## src/rtl/alu_share_arbiter.sv

```systemverilog
// Round-robin share of one combinational ALU between two requesters; result returns 1 clock (EXEC_CYCLES) or MUL_CYCLES after accept.
// Backpressure: no new request is accepted until the owner takes its response; reqN_ready never depends on rsp*_ready.
module alu_share_arbiter #(
   parameter int MUL_CYCLES  = 2,
   parameter int EXEC_CYCLES = 1
) (
   input  logic        clk,
   input  logic        rst,
   input  logic        req0_valid,
   output logic        req0_ready,
   input  logic [6:0]  req0_opcode,
   input  logic [6:0]  req0_funct7,
   input  logic [2:0]  req0_funct3,
   input  logic [11:0] req0_imm,
   input  logic [7:0]  req0_pc,
   input  logic [31:0] req0_rs1,
   input  logic [31:0] req0_rs2,
   input  logic        req1_valid,
   output logic        req1_ready,
   input  logic [6:0]  req1_opcode,
   input  logic [6:0]  req1_funct7,
   input  logic [2:0]  req1_funct3,
   input  logic [11:0] req1_imm,
   input  logic [7:0]  req1_pc,
   input  logic [31:0] req1_rs1,
   input  logic [31:0] req1_rs2,
   output logic [6:0]  alu_opcode,
   output logic [6:0]  alu_funct7,
   output logic [2:0]  alu_funct3,
   output logic [11:0] alu_imm,
   output logic [7:0]  alu_pc,
   output logic [31:0] alu_rs1_val,
   output logic [31:0] alu_rs2_val,
   input  logic [31:0] alu_rd_val,
   output logic        rsp0_valid,
   input  logic        rsp0_ready,
   output logic [31:0] rsp0_data,
   output logic        rsp1_valid,
   input  logic        rsp1_ready,
   output logic [31:0] rsp1_data
);

   localparam int MUL_N  = (MUL_CYCLES  < 1) ? 1 : MUL_CYCLES;
   localparam int EXEC_N = (EXEC_CYCLES < 1) ? 1 : EXEC_CYCLES;
   localparam int MAX_N  = (MUL_N > EXEC_N) ? MUL_N : EXEC_N;
   localparam int CW     = $clog2(MAX_N + 1);
   localparam logic [CW-1:0] MUL_LD  = CW'(MUL_N);
   localparam logic [CW-1:0] EXEC_LD = CW'(EXEC_N);
   localparam logic [CW-1:0] CNT_ONE = CW'(1);

   typedef struct packed {
      logic [6:0]  opcode;
      logic [6:0]  funct7;
      logic [2:0]  funct3;
      logic [11:0] imm;
      logic [7:0]  pc;
      logic [31:0] rs1;
      logic [31:0] rs2;
   } op_t;

   typedef enum logic [1:0] {IDLE, EXEC, RESP} state_t;

   state_t        state;
   logic          rr_last;
   logic          owner;
   logic [CW-1:0] cnt;
   op_t           alu_q;

   op_t  req0_op;
   op_t  req1_op;
   op_t  sel_op;
   logic grant_vld;
   logic grant_id;
   logic sel_is_mul;
   logic owner_rdy;

   assign req0_op = {req0_opcode, req0_funct7, req0_funct3, req0_imm, req0_pc, req0_rs1, req0_rs2};
   assign req1_op = {req1_opcode, req1_funct7, req1_funct3, req1_imm, req1_pc, req1_rs1, req1_rs2};

   // Ready is masked during reset so a held request is never seen as accepted.
   always_comb begin
      grant_vld = 1'b0;
      grant_id  = 1'b0;
      if (state == IDLE && !rst) begin
         if (req0_valid && req1_valid) begin
            grant_vld = 1'b1;
            grant_id  = ~rr_last;
         end else if (req0_valid) begin
            grant_vld = 1'b1;
            grant_id  = 1'b0;
         end else if (req1_valid) begin
            grant_vld = 1'b1;
            grant_id  = 1'b1;
         end
      end
   end

   assign req0_ready = grant_vld && !grant_id;
   assign req1_ready = grant_vld &&  grant_id;

   assign sel_op     = grant_id ? req1_op : req0_op;
   assign sel_is_mul = (sel_op.opcode == 7'b0110011) && (sel_op.funct3 == 3'b000) &&
                       (sel_op.funct7 == 7'b0000001);
   assign owner_rdy  = owner ? rsp1_ready : rsp0_ready;

   always_ff @(posedge clk or posedge rst) begin
      if (rst) begin
         state      <= IDLE;
         rr_last    <= 1'b1;
         owner      <= 1'b0;
         cnt        <= '0;
         alu_q      <= '0;
         rsp0_valid <= 1'b0;
         rsp1_valid <= 1'b0;
         rsp0_data  <= 32'd0;
         rsp1_data  <= 32'd0;
      end else begin
         case (state)
            IDLE: begin
               if (grant_vld) begin
                  alu_q <= sel_op;
                  owner <= grant_id;
                  cnt   <= sel_is_mul ? MUL_LD : EXEC_LD;
                  state <= EXEC;
               end
            end
            EXEC: begin
               cnt <= cnt - CNT_ONE;
               if (cnt == CNT_ONE) begin
                  // Per-requester data registers double as the result store.
                  if (owner) begin
                     rsp1_data  <= alu_rd_val;
                     rsp1_valid <= 1'b1;
                  end else begin
                     rsp0_data  <= alu_rd_val;
                     rsp0_valid <= 1'b1;
                  end
                  state <= RESP;
               end
            end
            RESP: begin
               if (owner_rdy) begin
                  rr_last    <= owner;
                  rsp0_valid <= 1'b0;
                  rsp1_valid <= 1'b0;
                  state      <= IDLE;
               end
            end
            default: state <= IDLE;
         endcase
      end
   end

   assign alu_opcode  = alu_q.opcode;
   assign alu_funct7  = alu_q.funct7;
   assign alu_funct3  = alu_q.funct3;
   assign alu_imm     = alu_q.imm;
   assign alu_pc      = alu_q.pc;
   assign alu_rs1_val = alu_q.rs1;
   assign alu_rs2_val = alu_q.rs2;

endmodule

```

## config.mk

```make
export PLATFORM = ihp-sg13g2
export DESIGN_NAME = alu_share_arbiter
export DESIGN_NICKNAME = d
export VERILOG_FILES = /design/src/rtl/alu_share_arbiter.sv
export SDC_FILE = /design/constraint.sdc
export NUM_CORES = 1
export LEC_CHECK = 0
export BUFFER_PORTS_ARGS = -buffer_cell sg13g2_buf_4
export CAP_MARGIN = 25
export CORE_MARGIN = 20
export CORE_UTILIZATION = 47
export CTS_CLUSTER_SIZE = 5
export DETAILED_ROUTE_END_ITERATION = 16
export PLACE_DENSITY = 0.86
export SLEW_MARGIN = 20
export SYNTH_ARGS = -nofsm -noshare
export SYNTH_HDL_FRONTEND = slang
export SYNTH_SLANG_ARGS = --single-unit
```

## constraint.sdc

```tcl
create_clock -name clk -period 4.83 [get_ports clk]
set_clock_uncertainty 0.1 [all_clocks]
set_input_delay 0.2415 -clock clk [delete_from_list [all_inputs] [get_ports clk]]
set_output_delay 0.2415 -clock clk [all_outputs]
set_load 0.02 [all_outputs]
```

## ihp-sg13g2_excerpts/config.mk

```make
# From ihp-sg13g2/config.mk (excerpt)
# A value set with ?= is a default, which the design's own settings replace.
export DONT_USE_CELLS += \
sg13g2_lgcp_1 \
sg13g2_sighold \
sg13g2_slgcp_1 \
sg13g2_dfrbp_2
export IO_PLACER_V ?= Metal2
export IO_PLACER_H ?= Metal3
export CORE_MARGIN ?= 17.5
export PLACE_DENSITY ?= 0.65
export MIN_ROUTING_LAYER    ?= Metal2
export MAX_ROUTING_LAYER    ?= Metal5
```

## ihp-sg13g2_excerpts/tech.lef

```lef
# From ihp-sg13g2/lef/sg13g2_tech.lef (excerpt)
LAYER Metal1
  TYPE ROUTING ;
  DIRECTION HORIZONTAL ;
  PITCH 0.42 ;
  WIDTH 0.16 ;
END Metal1
LAYER Metal2
  TYPE ROUTING ;
  DIRECTION VERTICAL ;
  PITCH 0.48 ;
  WIDTH 0.20 ;
END Metal2
LAYER Metal3
  TYPE ROUTING ;
  DIRECTION HORIZONTAL ;
  PITCH 0.42 ;
  WIDTH 0.20 ;
END Metal3
LAYER Metal4
  TYPE ROUTING ;
  DIRECTION VERTICAL ;
  PITCH 0.48 ;
  WIDTH 0.20 ;
END Metal4
LAYER Metal5
  TYPE ROUTING ;
  DIRECTION HORIZONTAL ;
  PITCH 0.42 ;
  WIDTH 0.20 ;
END Metal5
# From ihp-sg13g2/lef/sg13g2_stdcell.lef (excerpt)
SITE CoreSite
  CLASS CORE ;
  SIZE 0.48 BY 3.78 ;
END CoreSite
```

## ihp-sg13g2_excerpts/setRC.tcl

```tcl
# From ihp-sg13g2/setRC.tcl (excerpt)
# kohm/um and pF/um, for estimates until the routed wires are extracted.
set_layer_rc -layer Metal2 -resistance 2.53519E-03 -capacitance 1.69121E-04
set_layer_rc -layer Metal3 -resistance 1.54329E-03 -capacitance 1.82832E-04
set_layer_rc -layer Metal4 -resistance 6.31424E-04 -capacitance 1.66454E-04
set_layer_rc -layer Metal5 -resistance 6.84051E-04 -capacitance 8.57431E-05
set_wire_rc -signal -resistance 2.07259E-03 -capacitance 1.73072E-04
set_wire_rc -clock -resistance 2.48603E-03 -capacitance 1.44812E-04
```

## ihp-sg13g2_excerpts/cells.lib

```liberty
/* An excerpt, not the whole library; the values are those that the flow read. It holds, for a
   selection of cell families, the type with the most total area after synthesis (run 1). It also
   covers part of the worst setup path after layout (run 1). Delay tables are given for some arcs of
   that path, cut to the rows and columns near its slews and loads. Of an arc's conditions, only
   those that set its delay on the path are kept. Further tables are examples, with their first few
   index points only. Other cells, attributes and tables are omitted. */
/* ihp-sg13g2/lib/sg13g2_stdcell_typ_1p20V_25C.lib */
library (sg13g2_stdcell_typ_1p20V_25C) {
  delay_model : table_lookup;
  capacitive_load_unit (1,pf);
  leakage_power_unit : "1pW";
  time_unit : "1ns";
  voltage_unit : "1V";
  nom_temperature : 25;
  nom_voltage : 1.2;
  operating_conditions (sg13g2_stdcell_typ_1p20V_25C) {
    process : 1;
    temperature : 25;
    voltage : 1.2;
  }
  power_lut_template (POWER_7x7ds1) {
    variable_1 : input_transition_time;
    variable_2 : total_output_net_capacitance;
  }
  lu_table_template (TIMING_DELAY_7x7ds1) {
    variable_1 : input_net_transition;
    variable_2 : total_output_net_capacitance;
  }
  power_lut_template (passive_POWER_7x1ds1) {
    variable_1 : input_transition_time;
  }
  cell (sg13g2_a22oi_1) {
    area : 10.8486;
    pin (Y) {
      direction : "output";
      function : "!((A1*A2)+(B1*B2))";
      max_capacitance : 0.3;
      timing () {
        related_pin : "B1";
        timing_sense : negative_unate;
        timing_type : combinational;
        when : "(A1 * !A2)";
        cell_fall (TIMING_DELAY_7x7ds1) {
          index_1 ("0.174, 0.3294");
          index_2 ("0.001, 0.0234");
          values ( \
            "0.0807496, 0.201356", \
            "0.101953, 0.253105" \
          );
        }
      }
    }
    pin (A1) {
      direction : "input";
      capacitance : 0.00310361;
    }
    pin (A2) {
      direction : "input";
      capacitance : 0.00309569;
    }
    pin (B1) {
      direction : "input";
      capacitance : 0.00303787;
    }
    pin (B2) {
      direction : "input";
      capacitance : 0.00301539;
    }
  }
  cell (sg13g2_buf_1) {
    area : 7.2576;
    pin (X) {
      direction : "output";
      function : "A";
      max_capacitance : 0.3;
      timing () {
        related_pin : "A";
        timing_sense : positive_unate;
        timing_type : combinational;
        cell_rise (TIMING_DELAY_7x7ds1) {
          index_1 ("0.0186, 0.0966, 0.174, 0.3294, 0.6408");
          index_2 ("0.001, 0.0234, 0.039, 0.0648");
          values ( \
            "0.0497009, 0.115315, 0.158891, 0.230819", \
            "0.0829743, 0.149228, 0.192875, 0.26469", \
            "0.103788, 0.170779, 0.214343, 0.286279", \
            "0.132908, 0.202704, 0.246186, 0.317797", \
            "0.172056, 0.249008, 0.292117, 0.363637" \
          );
        }
      }
    }
    pin (A) {
      direction : "input";
      capacitance : 0.00226339;
    }
  }
  cell (sg13g2_dfrbpq_1) {
    area : 48.9888;
    cell_leakage_power : 510.516;
    pin (Q) {
      direction : "output";
      function : "IQ";
      max_capacitance : 0.3;
      timing () {
        related_pin : "CLK";
        timing_sense : non_unate;
        timing_type : rising_edge;
        cell_fall (TIMING_DELAY_7x7ds1) {
          index_1 ("0.0186, 0.0966");
          index_2 ("0.001, 0.0234, 0.039, 0.0648");
          values ( \
            "0.154285, 0.209118, 0.243731, 0.300859", \
            "0.191894, 0.246853, 0.281603, 0.338701" \
          );
        }
      }
    }
    pin (CLK) {
      direction : "input";
      capacitance : 0.00276968;
      internal_power () {
        rise_power (passive_POWER_7x1ds1) {
          index_1 ("0.0186, 0.0966");
          values ( \
            "0.0110468, 0.0106605" \
          );
        }
      }
    }
    pin (D) {
      direction : "input";
      capacitance : 0.00141962;
    }
    pin (RESET_B) {
      direction : "input";
      capacitance : 0.00508666;
    }
    ff (IQ,IQN) {
      clear : "RESET_B'";
      clocked_on : "CLK";
      next_state : "D";
    }
  }
  cell (sg13g2_inv_4) {
    area : 10.8864;
    pin (Y) {
      direction : "output";
      function : "!(A)";
      max_capacitance : 1.2;
      timing () {
        related_pin : "A";
        timing_sense : negative_unate;
        timing_type : combinational;
        cell_rise (TIMING_DELAY_7x7ds1) {
          index_1 ("0.0966, 0.174, 0.3294");
          index_2 ("0.001, 0.0936");
          values ( \
            "0.031066, 0.126824", \
            "0.0379709, 0.16034", \
            "0.0459545, 0.212193" \
          );
        }
      }
    }
    pin (A) {
      direction : "input";
      capacitance : 0.0112211;
    }
  }
  cell (sg13g2_mux2_1) {
    area : 18.144;
    cell_leakage_power : 246.339;
    pin (X) {
      direction : "output";
      function : "(!S*A0)+(S*A1)";
      max_capacitance : 0.3;
    }
    pin (A0) {
      direction : "input";
      capacitance : 0.00278055;
    }
    pin (A1) {
      direction : "input";
      capacitance : 0.00288461;
    }
    pin (S) {
      direction : "input";
      capacitance : 0.00505031;
    }
  }
  cell (sg13g2_nand2_1) {
    area : 7.2576;
    cell_leakage_power : 81.2456;
    pin (Y) {
      direction : "output";
      function : "!(A*B)";
      max_capacitance : 0.3;
      internal_power () {
        related_pin : "B";
        rise_power (POWER_7x7ds1) {
          index_1 ("0.0186, 0.0966");
          index_2 ("0.001, 0.0234, 0.039");
          values ( \
            "0.00191815, 0.00206323, 0.00203896", \
            "0.00176814, 0.00192937, 0.00193448" \
          );
        }
      }
    }
    pin (A) {
      direction : "input";
      capacitance : 0.00288593;
    }
    pin (B) {
      direction : "input";
      capacitance : 0.00297812;
    }
  }
  cell (sg13g2_nand3_1) {
    area : 9.072;
    pin (Y) {
      direction : "output";
      function : "!(A*B*C)";
      max_capacitance : 0.3;
      timing () {
        related_pin : "C";
        timing_sense : negative_unate;
        timing_type : combinational;
        cell_fall (TIMING_DELAY_7x7ds1) {
          index_1 ("0.0186, 0.0966, 0.174, 0.3294");
          index_2 ("0.001, 0.0234, 0.039");
          values ( \
            "0.0571511, 0.192513, 0.285443", \
            "0.0828929, 0.223763, 0.317191", \
            "0.099889, 0.250183, 0.344842", \
            "0.123249, 0.295429, 0.395541" \
          );
        }
      }
    }
    pin (A) {
      direction : "input";
      capacitance : 0.00287977;
    }
    pin (B) {
      direction : "input";
      capacitance : 0.00300949;
    }
    pin (C) {
      direction : "input";
      capacitance : 0.00297917;
    }
  }
  cell (sg13g2_nor3_2) {
    area : 16.3296;
    pin (Y) {
      direction : "output";
      function : "!(A+B+C)";
      max_capacitance : 0.6;
      timing () {
        related_pin : "A";
        timing_sense : negative_unate;
        timing_type : combinational;
        cell_rise (TIMING_DELAY_7x7ds1) {
          index_1 ("0.0186, 0.0966, 0.174, 0.3294");
          index_2 ("0.001, 0.0468");
          values ( \
            "0.0698204, 0.274513", \
            "0.0948904, 0.301871", \
            "0.109775, 0.323608", \
            "0.128533, 0.362803" \
          );
        }
      }
    }
    pin (A) {
      direction : "input";
      capacitance : 0.00575969;
    }
    pin (B) {
      direction : "input";
      capacitance : 0.0057518;
    }
    pin (C) {
      direction : "input";
      capacitance : 0.00557185;
    }
  }
}
```

* After elaboration in Yosys (flattened, before gate mapping) *
Index checks and enable logic that the tools add are counted.

cells by class
  add/sub/neg operators = 1
  eq/ne operators = 10
  bitwise gates (word level) = 2
  reduce and logical (&&, ||, !) cells = 20
  muxes and demuxes = 23

operators by type and width
  cell                                               number
  2-to-1 mux 101 bit                                 1
  2-to-1 mux 1 bit                                   13
  2-to-1 mux 2 bit                                   5
  != test 2 bit (second input constant)              5
  AND reduction 3 bit                                3
  AND reduction 4 bit                                2
  == test 7 x 1 -> 1 bit (second input constant)     1
  == test 7 x 6 -> 1 bit (second input constant)     1
  logical AND 1 bit                                  6
  one-hot mux 2 bit (3 select lines)                 1
  AND reduction 2 bit                                3
  == test 2 x 1 -> 1 bit (second input constant)     2
  one-hot mux 1 bit (2 select lines)                 2
  one-hot mux 2 bit (2 select lines)                 1
  nonzero test 2 bit                                 2
  zero test 3 bit                                    1
  == test 2 bit (second input constant)              1
  zero test 1 bit                                    2
  zero test 2 bit                                    1
  inverter 1 bit                                     2
  subtractor 2 x 1 -> 2 bit (second input constant)  1

storage, ports and cells
  input port bits = 240
  register bits = 173
  word-level logic and storage cells = 71
  output and inout bits = 169

* Depth between registers and ports, before layout *
Gate-level depths: netlist (run 1).

  word-level depth = 11
  gate-level depth with buffers = 10
  gate-level depth less buffers = 6

* Worst setup path after synthesis (run 1) *
OpenSTA, ideal clock, no wires.

  path kind = register to register
  start = reg state[0]
  end = reg cnt[1]
  setup slack = 3.702 ns
  data required time = 4.613 ns
  arrival time = 0.911 ns
  cell stages (with the launch flop) = 8
  clock period less this slack = 1.128 ns
  path buffers = 2
  setup time = 0.117 ns
  path through = dfrbpq_1 > buf_8 > nor3_2 > nand3_1 > buf_4 > or4_1 > o21ai_1 > a21o_1

on the way
  longest elaborated chain between the ends = 10
  elaborated cells between the ends (all ways) = 17
  those cells by class = 4 x eq/ne; 6 x mux; 7 x reduce/logical

ends and longest elaborated chain
  what                                                              line     text
  start: declaration                                                63       state_t state;
  start signal: assignment                                          108      state <= IDLE;
  start signal: assignment                                          124      state <= EXEC;
  start signal: assignment                                          138      state <= RESP;
  zero test 2 bit                                                   84, 118
  logical AND 1 bit                                                 84       if (state == IDLE && !rst) begin
  2-to-1 mux 1 bit                                                  84
  2-to-1 mux 101 bit                                                101      assign sel_op = grant_id ? req1_op : req0_op;
  == test 7 x 6 -> 1 bit / zero test 3 bit (equally long branches)  102      assign sel_is_mul = (sel_op.opcode == 7'b0110011) && (sel_op.funct3 == 3'b000) &&
  logical AND 1 bit (2 in a row)                                    102
  2-to-1 mux 2 bit                                                  123      cnt <= sel_is_mul ? MUL_LD : EXEC_LD;
  2-to-1 mux 2 bit                                                  120      if (grant_vld) begin
  one-hot mux 2 bit (2 select lines)                                118      case (state)
  end signal: assignment                                            123
  end signal: assignment                                            128      cnt <= cnt - CNT_ONE;
  end: declaration                                                  66       logic [CW-1:0] cnt;

Several ways; a longest one is shown, not always the timed one. The select of a mux whose other input is x is not followed.
A chain may end at the register's enable or synchronous reset.

* Worst setup path after layout (run 1) *
  start = reg state[0]
  end = reg alu_q (netlist bit alu_rs1_val[26])

on the way
  longest elaborated chain between the ends = 4
  elaborated cells between the ends (all ways) = 6
  those cells by class = 3 x mux; 3 x reduce/logical

ends and longest elaborated chain
  what                                                              line     text
  zero test 2 bit *                                                 84, 118
  logical AND 1 bit                                                 84
  2-to-1 mux 1 bit                                                  84
  2-to-1 mux 101 bit / AND reduction 2 bit (equally long branches)  n/a
  end signal: assignment                                            121      alu_q <= sel_op;
  end: declaration                                                  67       op_t alu_q;

Every way passes the cells marked *; elsewhere a longest branch is shown, timed or not.

* The excerpt's cells in the synthesized netlist (run 1) *
cells by type
  library cell      number  area (µm²)
  dfrbpq_1          173     8475.1
  nand2_1           192     1393.5
  mux2_1            65      1179.4
  a22oi_1           84      911.3
  buf_1             3       21.8
  nor3_2            1       16.3
  inv_4             1       10.9
  nand3_1           1       9.1
  other types (17)  145     1576.7
  total             665     13593.9

* Cell delays on the worst setup path of the routed design (run 1) *
Extracted parasitics: loads include the wires, and delays are computed at the effective capacitance, not at the whole load.

start of the path
  path kind = register to register
  launch clock arrival = 0.3674 ns

arcs
  library cell   pins    transitions  wire delay to the input (ns)  slew at the input (ns)  fanout  output load (pF)  arc delay (ns)
  dfrbpq_1       CLK->Q  rise->fall   0.0000                        0.0279                  7       0.0341            0.2372
  nor3_2         A->Y    fall->rise   0.0005                        0.1099                  2       0.0093            0.1353
  nand3_1        C->Y    rise->fall   0.0000                        0.0973                  6       0.0347            0.2916
  inv_4          A->Y    fall->rise   0.0003                        0.2995                  2       0.0057            0.0525
  buf_1          A->X    rise->rise   0.0000                        0.0510                  8       0.0403            0.1757
  buf_1          A->X    rise->rise   0.0016                        0.1692                  7       0.0341            0.1991
  buf_1          A->X    rise->rise   0.0004                        0.1450                  8       0.0423            0.2152
  buf_1          A->X    rise->rise   0.0005                        0.1776                  5       0.0300            0.1897
  buf_1          A->X    rise->rise   0.0004                        0.1289                  8       0.0469            0.2234
  a22oi_1        B1->Y   rise->fall   0.0005                        0.1960                  1       0.0059            0.1108
  nand2_1        B->Y    fall->rise   0.0001                        0.0796                  1       0.0087            0.0730
  dlygate4sd3_1  A->X    rise->rise   0.0001                        0.0569                  1       0.0075            0.3876

at the end point
  arrival time = 2.6632 ns
  data required time = 4.9753 ns
  setup slack = 2.3121 ns

==> run metrics, run 1 <==
status complete, but fails checks; failing checks fanout limit; number of fill cells in the layout 744; synthesized flop and latch total 173; Yosys top cell area share 62.3%; die area 0.0441 mm2; power per cell area 312 mW/mm2; Slew HR 88.1%; chip height 210 um; overall routed net length 56.1 mm; WHS 0.00506 ns; CP arrival 2.66 ns; crit path max fanout 8; Yosys cell types 25; worst vdd ir 9.79 mV; Post-Syn Area per Cell 20.4 um2; placed cell area 0.0195 mm2; Via density 6.42; P_sw 2.14 mW; max-slew violation count 0; initial antenna violation count 0; area leader, netlist dfrbpq_1; Vias 8892; GP Congestion 0.625; first-pass GRT wire length 80.0 mm; Post CTS Setup Buffer Count 0; pin count of the biggest net entering global routing 17; Reg2Reg Setup Slack 2.31 ns; n_diodes 0; Max Freq 397 MHz; Setup crit end kind register; cts repair resizes 0; max-fanout violation count 1; Final period util 52.1%; Seq/Total Area, Yosys 62.3%; r2r endpoint alu_rs1_val[26]$_DFFE_PP0P_; Netlist Area Pre-Place 0.0136 mm2; setup violators final 0; design area 0.0245 mm2; sequential share of power 42.6%; max cap viols 0; Hold WC Path Type in -> reg; vias in the first global route 8841; synth warn 1; row count 44; worst skew pair latency 0.37 ns; CP Class reg -> reg; P_leak 569 nW; hold path startpoint req1_funct7[2]; worst hold path depth 3; top-count cell post-synth nand2_1; Worst setup SP type register; CTS tree done; Int Pwr 5.49 mW; Hold Violations, Final 0; Post-Syn Instances 665; core area 0.0283 mm2; Switching Fraction 28.0%; Port Buffers 408; n_taps 0; root buf cell buf_8; combinational share of power 37.8%; Setup TNS 0 ns; total track usage 16.6%; Area contributors post-synth dfrbpq_1, nand2_1, mux2_1; Hold Crit Endpoint alu_funct7[2]$_DFFE_PP0P_; Final min period 2.52 ns; Reg-to-Reg Start state[0]$_DFFE_PP0P_; Die W 210 um; RSZ-0062 raised after global routing false; Top-Level Pins 409; share of layout cells above drive strength 1 33.2%; syn_nets 905; First-pass DRT Iterations 5; prevailing post-synth register cell dfrbpq_1; Clock Path Buffers 3; clock sink total 173; synth cell count leaders nand2_1, dfrbpq_1, a22oi_1; area added between synthesis and finish 80.0%; TritonCTS Buffers 49; Remaining DRCs 0; DR WL/cell 40.5 um; global route overflow 0; CTS HTree Levels 5; clk slew on worst S/H paths 0.03 ns; DRT antenna net count 0; Iter 0 DRT Violations 809; NumNets Final 1615; Clk pwr share 19.6%; final HPWL from detailed placement 33.1 mm; Starting Density 48.1%; path depth of the worst reg2reg path 11; WP data required 4.98 ns; Worst-Margin Slew 0.299 ns
-- kinds of logic after synthesis --
kind of cell	count (synthesis)	synth area share [%]
DFF	173	62.3
and+or+nand+nor	243	13.7
buffers and inverters	52	5.21
muxes	65	8.68
AOI/OAI and AO/OA	132	10.1
-- power by group through the flow --
stage	clock network [mW]	registers, mW	logic, mW
final	1.50	3.25	2.88
after global placement	0	3.19	2.15
after CTS	1.46	3.19	2.71
after global routing	1.56	3.29	3.02
after floorplan	0	3.51	0.730
after detailed placement	0	3.19	2.20
-- repair_timing --
action	in CTS	in global routing
hold buffers	209	0
setup endpoints to repair	0	0
endpoints found under the hold margin	157	0
-- how the worst max path moves through the flow --
stage,cells after the start,end,startpoint
global placement,11,alu_rs1_val[19]$_DFFE_PP0P_,rst
global route,11,alu_rs1_val[20]$_DFFE_PP0P_,state[0]$_DFFE_PP0P_
detailed placement,11,alu_rs1_val[22]$_DFFE_PP0P_,rst
floorplan,1,alu_funct3[0]$_DFFE_PP0P_,rst
CTS,11,alu_rs1_val[20]$_DFFE_PP0P_,state[0]$_DFFE_PP0P_
finish,11,alu_rs1_val[26]$_DFFE_PP0P_,state[0]$_DFFE_PP0P_
-- layout by cell type, fill, tap and decap left out --
cell type      instances
a22oi_1               84
or4_1                  1
buf_16                16
nand2_1              192
nor4_1                 2
dlygate4sd3_1        209
dfrbpq_1             173
nand3_1                1
o21ai_1               23
or2_1                  1
inv_4                  1
a21oi_1               20
and2_1                18
buf_8                 33
mux2_1                65
nand2b_1               3
nor3_2                 1
inv_1                 18
nand4_1                4
nor2b_1               10
a21oi_2                1
buf_4                408
nor3_1                 2
nor2_1                 8
buf_1                 88
a21o_1                 4
-- worst max-delay path: stages (launching register included) --
cell           delay, ns
dfrbpq_1            0.24
nor3_2              0.14
nand3_1             0.29
inv_4               0.05
buf_1               0.18
buf_1               0.20
buf_1               0.22
buf_1               0.19
buf_1               0.22
a22oi_1             0.11
nand2_1             0.07
dlygate4sd3_1       0.39
-- area by class of cell --
class / count / area, um2 / share of cell area, %
Timing Repair Buffer: 705 / 9970 / 40.7
Multi-Input combinational cell: 440 / 4410 / 18.0
Clock inverter: 13 / 70.8 / 0.289
Sequential cell: 173 / 8480 / 34.6
Clock buffer: 49 / 1500 / 6.15
Inverter: 6 / 38.1 / 0.156
-- per-stage QoR --
| step | util [%] | power, mW | std cells | worst slack [ns] |
|---|---|---|---|---|
| floorplan | - | 4.24 | 665 | 1.34 |
| global placement | 69.0 | 5.34 | 1115 | 2.90 |
| detailed placement | 69.0 | 5.39 | 1115 | 2.81 |
| CTS | 86.6 | 7.36 | 1386 | 2.48 |
| global route | 86.6 | 7.87 | 1386 | 2.18 |
| finish | 86.6 | 7.63 | 1386 | 2.31 |
-- per-layer routing --
metal | up-vias | wire (um) | GRT usage (%)
Metal5 | - | 18 | 0
Metal4 | 4 | 5580 | 2.96
Metal3 | 567 | 20200 | 20.7
Metal2 | 4441 | 30300 | 46.0
Metal1 | 3880 | - | -
-- sequential cells by signal (all words and copies together) (netlist names) --
register / count
rsp0_valid: 1
alu_imm: 12
alu_opcode: 7
alu_pc: 8
state: 2
rsp1_data: 32
alu_funct7: 7
alu_rs1_val: 32
rr_last: 1
alu_funct3: 3
alu_rs2_val: 32
rsp1_valid: 1
owner: 1
cnt: 2
rsp0_data: 32
Power figures use the tool's default switching activity.
==> run 2: changes to the inputs <==
Settings changed: ABC_AREA set to 1.
Clock period 4.83 ns to 2.5 ns, I/O delays scaled along.
==> run 2 against run 1 <==
Net effect: the run still ends with fanout limit unresolved; first-iteration DRC count up 54%; non-clock buffer count up 45; critical path depth up 3; total power up 97%; wire length up 9.4%; worst setup slack worse by 2.2 ns; register-to-register slack worse by 2.2 ns; sequential share of layout area down 0.97 points; global-route usage up 1.6 points; critical endpoint is now alu_rs1_val[9]$_DFFE_PP0P_; largest cell class unchanged.
==> run metrics, run 2 <==
number of fill cells in the layout 574; worst hold path depth 5; most common cell after layout, fill and taps aside buf_4; design area 0.0252 mm2; Hold Crit Endpoint cnt[1]$_DFFE_PP0P_; Final period util 97.5%; Starting Density 47.9%; DRT antenna net count 0; Clock Path Buffers 3; Hold Violations, Final 0; P_leak 547 nW; crit path cell chain dlygate4sd3_1 > buf_4 > nor3_2 > buf_1 > inv_1 > a21oi_2 > inv_2 > buf_2 > buf_1 > buf_2 > buf_1 > a22oi_1 > o21ai_1 > dlygate4sd3_1; Port Buffers 408; placed cell area 0.0197 mm2; clock sink total 173; initial antenna violation count 0; Final min period 2.44 ns; Tot Pwr 15.1 mW; Worst-Margin Slew 0.330 ns; Via density 6.60; Top-Level Pins 409; TritonCTS Buffers 49; chip height 209 um; global route overflow 0; share of layout cells above drive strength 1 30.6%; crit-path most repeated cell buf_1; r2r endpoint alu_rs1_val[9]$_DFFE_PP0P_; slowest cell on the critical path dlygate4sd3_1; crit path max fanout 8; Reg2Reg Setup Slack 0.08 ns; pin count of the biggest net entering global routing 17; First-pass DRT Iterations 5; max-slew violation count 0; power per cell area 598 mW/mm2; area leader, netlist dfrbpq_1; synth warn 1; core area 0.0280 mm2; row count 44; hold path startpoint req0_valid; Seq/Total Area, Yosys 63.1%; status complete, but fails checks; max-fanout violation count 1; WHS 0.0580 ns; Area contributors post-synth dfrbpq_1, o21ai_1, a22oi_1; Post-Syn Area per Cell 17.4 um2; area added between synthesis and finish 87.4%; Iter 0 DRT Violations 1244; commonest cells after routing, fill and taps aside buf_4, dlygate4sd3_1, dfrbpq_1; Yosys cell types 22; Largest stage delay, worst path 0.42 ns; synthesized flop and latch total 173; Post-Layout Cell Count 1534; clk slew on worst S/H paths 0.03 ns; CTS tree done; Vias 10100; top-count cell post-synth dfrbpq_1; prevailing post-synth register cell dfrbpq_1; CTS HTree Levels 5; n_diodes 0; overall routed net length 61.4 mm; Post-Syn Instances 772; Die W 209 um; setup violators final 0; Slew HR 86.8%; DR WL/cell 40.0 um; CP arrival 2.59 ns; path depth of the worst reg2reg path 12; Hold WC Path Type in -> reg; root buf cell buf_8; Yosys top cell area share 63.1%; syn_nets 1012; Setup crit end kind register; vias in the first global route 9880; total track usage 18.2%; Remaining DRCs 0; n_taps 0; placed insts 1229; Netlist Area Pre-Place 0.0134 mm2; die area 0.0437 mm2; Max Freq 410 MHz; Reg-to-Reg Start state[1]$_DFFE_PP0P_; worst vdd ir 7.31 mV; synth cell count leaders dfrbpq_1, o21ai_1, inv_1; NumNets Final 1763; Worst setup SP type primary input; CP Class in -> reg; WP data required 2.65 ns; worst skew pair latency 0.37 ns; final HPWL from detailed placement 33.8 mm; max cap viols 0; GP Congestion 0.656; first-pass GRT wire length 87.3 mm; failing checks fanout limit
-- run 2: changes by cell type in the layout (fill, tap and decap cells not counted), sizes merged, moves of 6 or more --
| cell | previous run | this run |
|---|---|---|
| and2 | 18 | 0 |
| buf | 545 | 560 |
| dlygate4sd3 | 209 | 239 |
| inv | 19 | 148 |
| mux2 | 65 | 7 |
| nand2 | 192 | 96 |
| nand2b | 3 | 11 |
| nand3 | 1 | 11 |
| nand3b | 0 | 6 |
| nor2 | 8 | 23 |
| nor2b | 10 | 1 |
| o21ai | 23 | 154 |
-- run 2: routing by layer --
layer   up-vias  GRT usage [%]  wire [um]
Metal5        -              0         72
Metal4       19           3.99       7670
Metal3      939           24.9      24200
Metal2     4946           47.2      29400
Metal1     4228              -          -
-- run 2: logic make-up (layout without fill, tap and decap cells) --
| family | Yosys count | after routing | synth area share, % |
|---|---|---|---|
| flip-flops | 173 | 173 | 63.1 |
| buffers and inverters | 185 | 947 | 8.58 |
| AND/OR/NAND/NOR | 150 | 150 | 8.79 |
| AO/OA/AOI/OAI | 257 | 257 | 18.6 |
| multiplexers | 7 | 7 | 0.946 |
-- run 2: power breakdown --
group,switching (mW),internal [mW]
sequential,0.719,5.65
clock,1.05,1.92
combinational,2.76,2.96
-- run 2: critical path, delay by kind of cell --
family	cells	cell delay, ns
AO/OA/AOI/OAI	3	0.39
buffers and inverters	10	1.91
AND/OR/NAND/NOR	1	0.16
-- run 2: stage by stage --
step                setup slack, ns  TNS, ns  util (%)
detailed placement            0.566        0      70.2
CTS                           0.167        0      89.7
floorplan                     0.571        0         -
global route                -0.0284  -0.0284      89.9
finish                       0.0637        0      89.9
global placement              0.655        0      70.2
-- run 2: layout make-up --
type                            instances  area [um2]  area share, %
Timing Repair Buffer                  750       10600           42.0
Sequential cell                       173        8480           33.7
Multi-Input combinational cell        414        3810           15.1
Clock buffer                           49        1500           5.97
Inverter                              135         740           2.94
Clock inverter                         13        70.8          0.281
-- run 2: timing repair --
action                                  CTS  global route
hold buffers                            239             0
endpoints found under the hold margin   169             0
setup buffers                             0             4
gates resized for setup                   0             3
endpoints found under the setup margin    0            33
-- run 2: worst max path at each step --
| stage | startpoint | to | slack (ns) | cells past startpoint |
|---|---|---|---|---|
| 2_1_floorplan | rst | alu_funct3[0]$_DFFE_PP0P_ | 0.57 | 1 |
| 3_3_place_gp | state[0]$_DFFE_PP0P_ | alu_rs1_val[12]$_DFFE_PP0P_ | 0.66 | 11 |
| 3_5_place_dp | state[0]$_DFFE_PP0P_ | alu_rs2_val[14]$_DFFE_PP0P_ | 0.57 | 11 |
| 4_1_cts | state[0]$_DFFE_PP0P_ | alu_pc[4]$_DFFE_PP0P_ | 0.17 | 12 |
| 5_1_grt | state[1]$_DFFE_PP0P_ | alu_rs1_val[3]$_DFFE_PP0P_ | -0.03 | 11 |
| 6_report | rst | alu_rs1_val[9]$_DFFE_PP0P_ | 0.06 | 14 |
==> run 3: changes to the inputs <==
Settings changed: CORE_UTILIZATION 47 to 51, PLACE_DENSITY 0.86 to 0.92.
Clock period 2.5 ns to 2.99 ns, I/O delays scaled along.
==> run 3 against run 2 <==
Net effect: the flow still finishes with violations (fanout limit); cell area fell by 0.89%; worst hold slack got worse by 0.044 ns; critical path depth fell by 4; cell count fell by 1.1%; non-clock buffer count fell by 17.
==> run metrics, run 3 (same netlist as run 2, synthesis figures left out) <==
hold path startpoint req1_rs2[15]; design area 0.0250 mm2; Final period util 89.1%; Hold WC Path Type in -> reg; chip height 202 um; DR WL/cell 45.9 um; worst skew pair latency 0.37 ns; area added between synthesis and finish 85.8%; GP Congestion 0.653; first-pass GRT wire length 96.6 mm; global route overflow 0; Metal4 WL post-DR 11.6 mm; WL Metal2 29.9 mm; Slew HR 88.1%; CP arrival 2.82 ns; commonest cells after routing, fill and taps aside buf_4, dlygate4sd3_1, dfrbpq_1; Setup crit end kind register; RSZ-0062 raised after global routing false; number of fill cells in the layout 264; Worst setup SP type register; DR WL Metal3 27.7 mm; core area 0.0257 mm2; share of layout cells above drive strength 1 30.7%; max-slew violation count 0; Final min period 2.66 ns; max-fanout violation count 1; CTS HTree Levels 5; CTS tree done; P_sw 4.05 mW; Top-Level Pins 409; overall routed net length 69.7 mm; Hold Crit Endpoint alu_rs2_val[15]$_DFFE_PP0P_; Int Pwr 8.77 mW; power per cell area 513 mW/mm2; WP data required 3.14 ns; Starting Density 52.3%; pin count of the biggest net entering global routing 17; final HPWL from detailed placement 35.1 mm; Reg-to-Reg Start state[0]$_DFFE_PP0P_; most common cell after layout, fill and taps aside buf_4; n_diodes 0; P_leak 439 nW; Max Freq 375 MHz; row count 42; max cap viols 0; Die W 202 um; Port Buffers 408; vias in the first global route 10300; sequential share of power 42.1%; Worst-Margin Slew 0.297 ns; Remaining DRCs 0; clock sink total 173; worst hold path depth 3; initial antenna violation count 0; DRT antenna net count 0; r2r endpoint alu_rs1_val[27]$_DFFE_PP0P_; placed cell area 0.0196 mm2; die area 0.0409 mm2; status complete, but fails checks; Setup TNS 0 ns; root buf cell buf_8; CP Class reg -> reg; TritonCTS Buffers 49; Clock Path Buffers 3; NumNets Final 1746; path depth of the worst reg2reg path 10; First-pass DRT Iterations 5; crit path max fanout 8; combinational share of power 38.4%; total track usage 21.9%; Vias 11000; failing checks fanout limit; Post CTS Setup Buffer Count 0; n_taps 0; worst vdd ir 10.9 mV; Switching Fraction 31.6%; setup violators final 0; clk slew on worst S/H paths 0.03 ns; Clk pwr share 19.5%; Reg2Reg Setup Slack 0.33 ns; Hold Violations, Final 0; Via density 7.24; Iter 0 DRT Violations 1624
[run 3: worst max-delay path, cell delays in order (launching register included)]
cell and delay [ns]:
dfrbpq_1 0.22, nor3_2 0.27, nand2_2 0.17, inv_2 0.12, buf_1 0.21, buf_1 0.22, buf_1 0.24, buf_1 0.26
a22oi_1 0.24, o21ai_1 0.08, dlygate4sd3_1 0.40
[run 3: worst max path at each step]
stage	start	endpoint	slack [ns]
after global routing	state[0]$_DFFE_PP0P_	alu_rs1_val[27]$_DFFE_PP0P_	0.25
after floorplan	rst	alu_funct3[0]$_DFFE_PP0P_	1.04
final	state[0]$_DFFE_PP0P_	alu_rs1_val[27]$_DFFE_PP0P_	0.33
after CTS	rst	alu_rs1_val[19]$_DFFE_PP0P_	0.64
after global placement	state[0]$_DFFE_PP0P_	alu_rs1_val[23]$_DFFE_PP0P_	1.23
after detailed placement	state[0]$_DFFE_PP0P_	alu_rs1_val[19]$_DFFE_PP0P_	1.11
[run 3: per-stage QoR]
stage          setup slack [ns]  hold WS, ns  utilization, %  instances  power [mW]
3_5_place_dp               1.11        0.184            76.5       1226        8.70
6_report                  0.325       0.0138            97.2       1517        12.8
3_3_place_gp               1.23        0.180            76.5       1226        8.52
2_1_floorplan              1.04        0.160               -        772        6.63
5_1_grt                   0.246      0.00160            97.2       1517        13.1
4_1_cts                   0.638     0.000779            97.2       1517        12.1
[run 3: power groups by stage]
stage | combinational, mW | clock, mW | sequential, mW
global route | 5.10 | 2.56 | 5.43
detailed placement | 3.50 | 0 | 5.20
CTS | 4.46 | 2.38 | 5.22
finish | 4.93 | 2.50 | 5.39
global placement | 3.35 | 0 | 5.17
floorplan | 0.928 | 0 | 5.70
[run 3: layer usage]
layer / part of all wire (%) / global-route usage (%) / vias up
Metal2: 43 / 54.2 / 5363
Metal5: 0.70 / 0.0673 / -
Metal3: 40 / 30.3 / 1371
Metal4: 17 / 6.72 / 63
Metal1: - / - / 4188
[run 3: cell type report]
type | instances | area (um2) | area share (%)
multi-input cells | 414 | 3810 | 15.3
repair buffers | 733 | 10400 | 41.5
clock inverters | 13 | 70.8 | 0.284
flip-flops and latches | 173 | 8480 | 34.0
clock buffers | 49 | 1500 | 6.03
inverters | 135 | 740 | 2.97
[run 3: what timing repair did]
item | in CTS | in global routing
hold buffers | 229 | 0
resized for setup | 0 | 0
hold endpoints to repair | 165 | 0
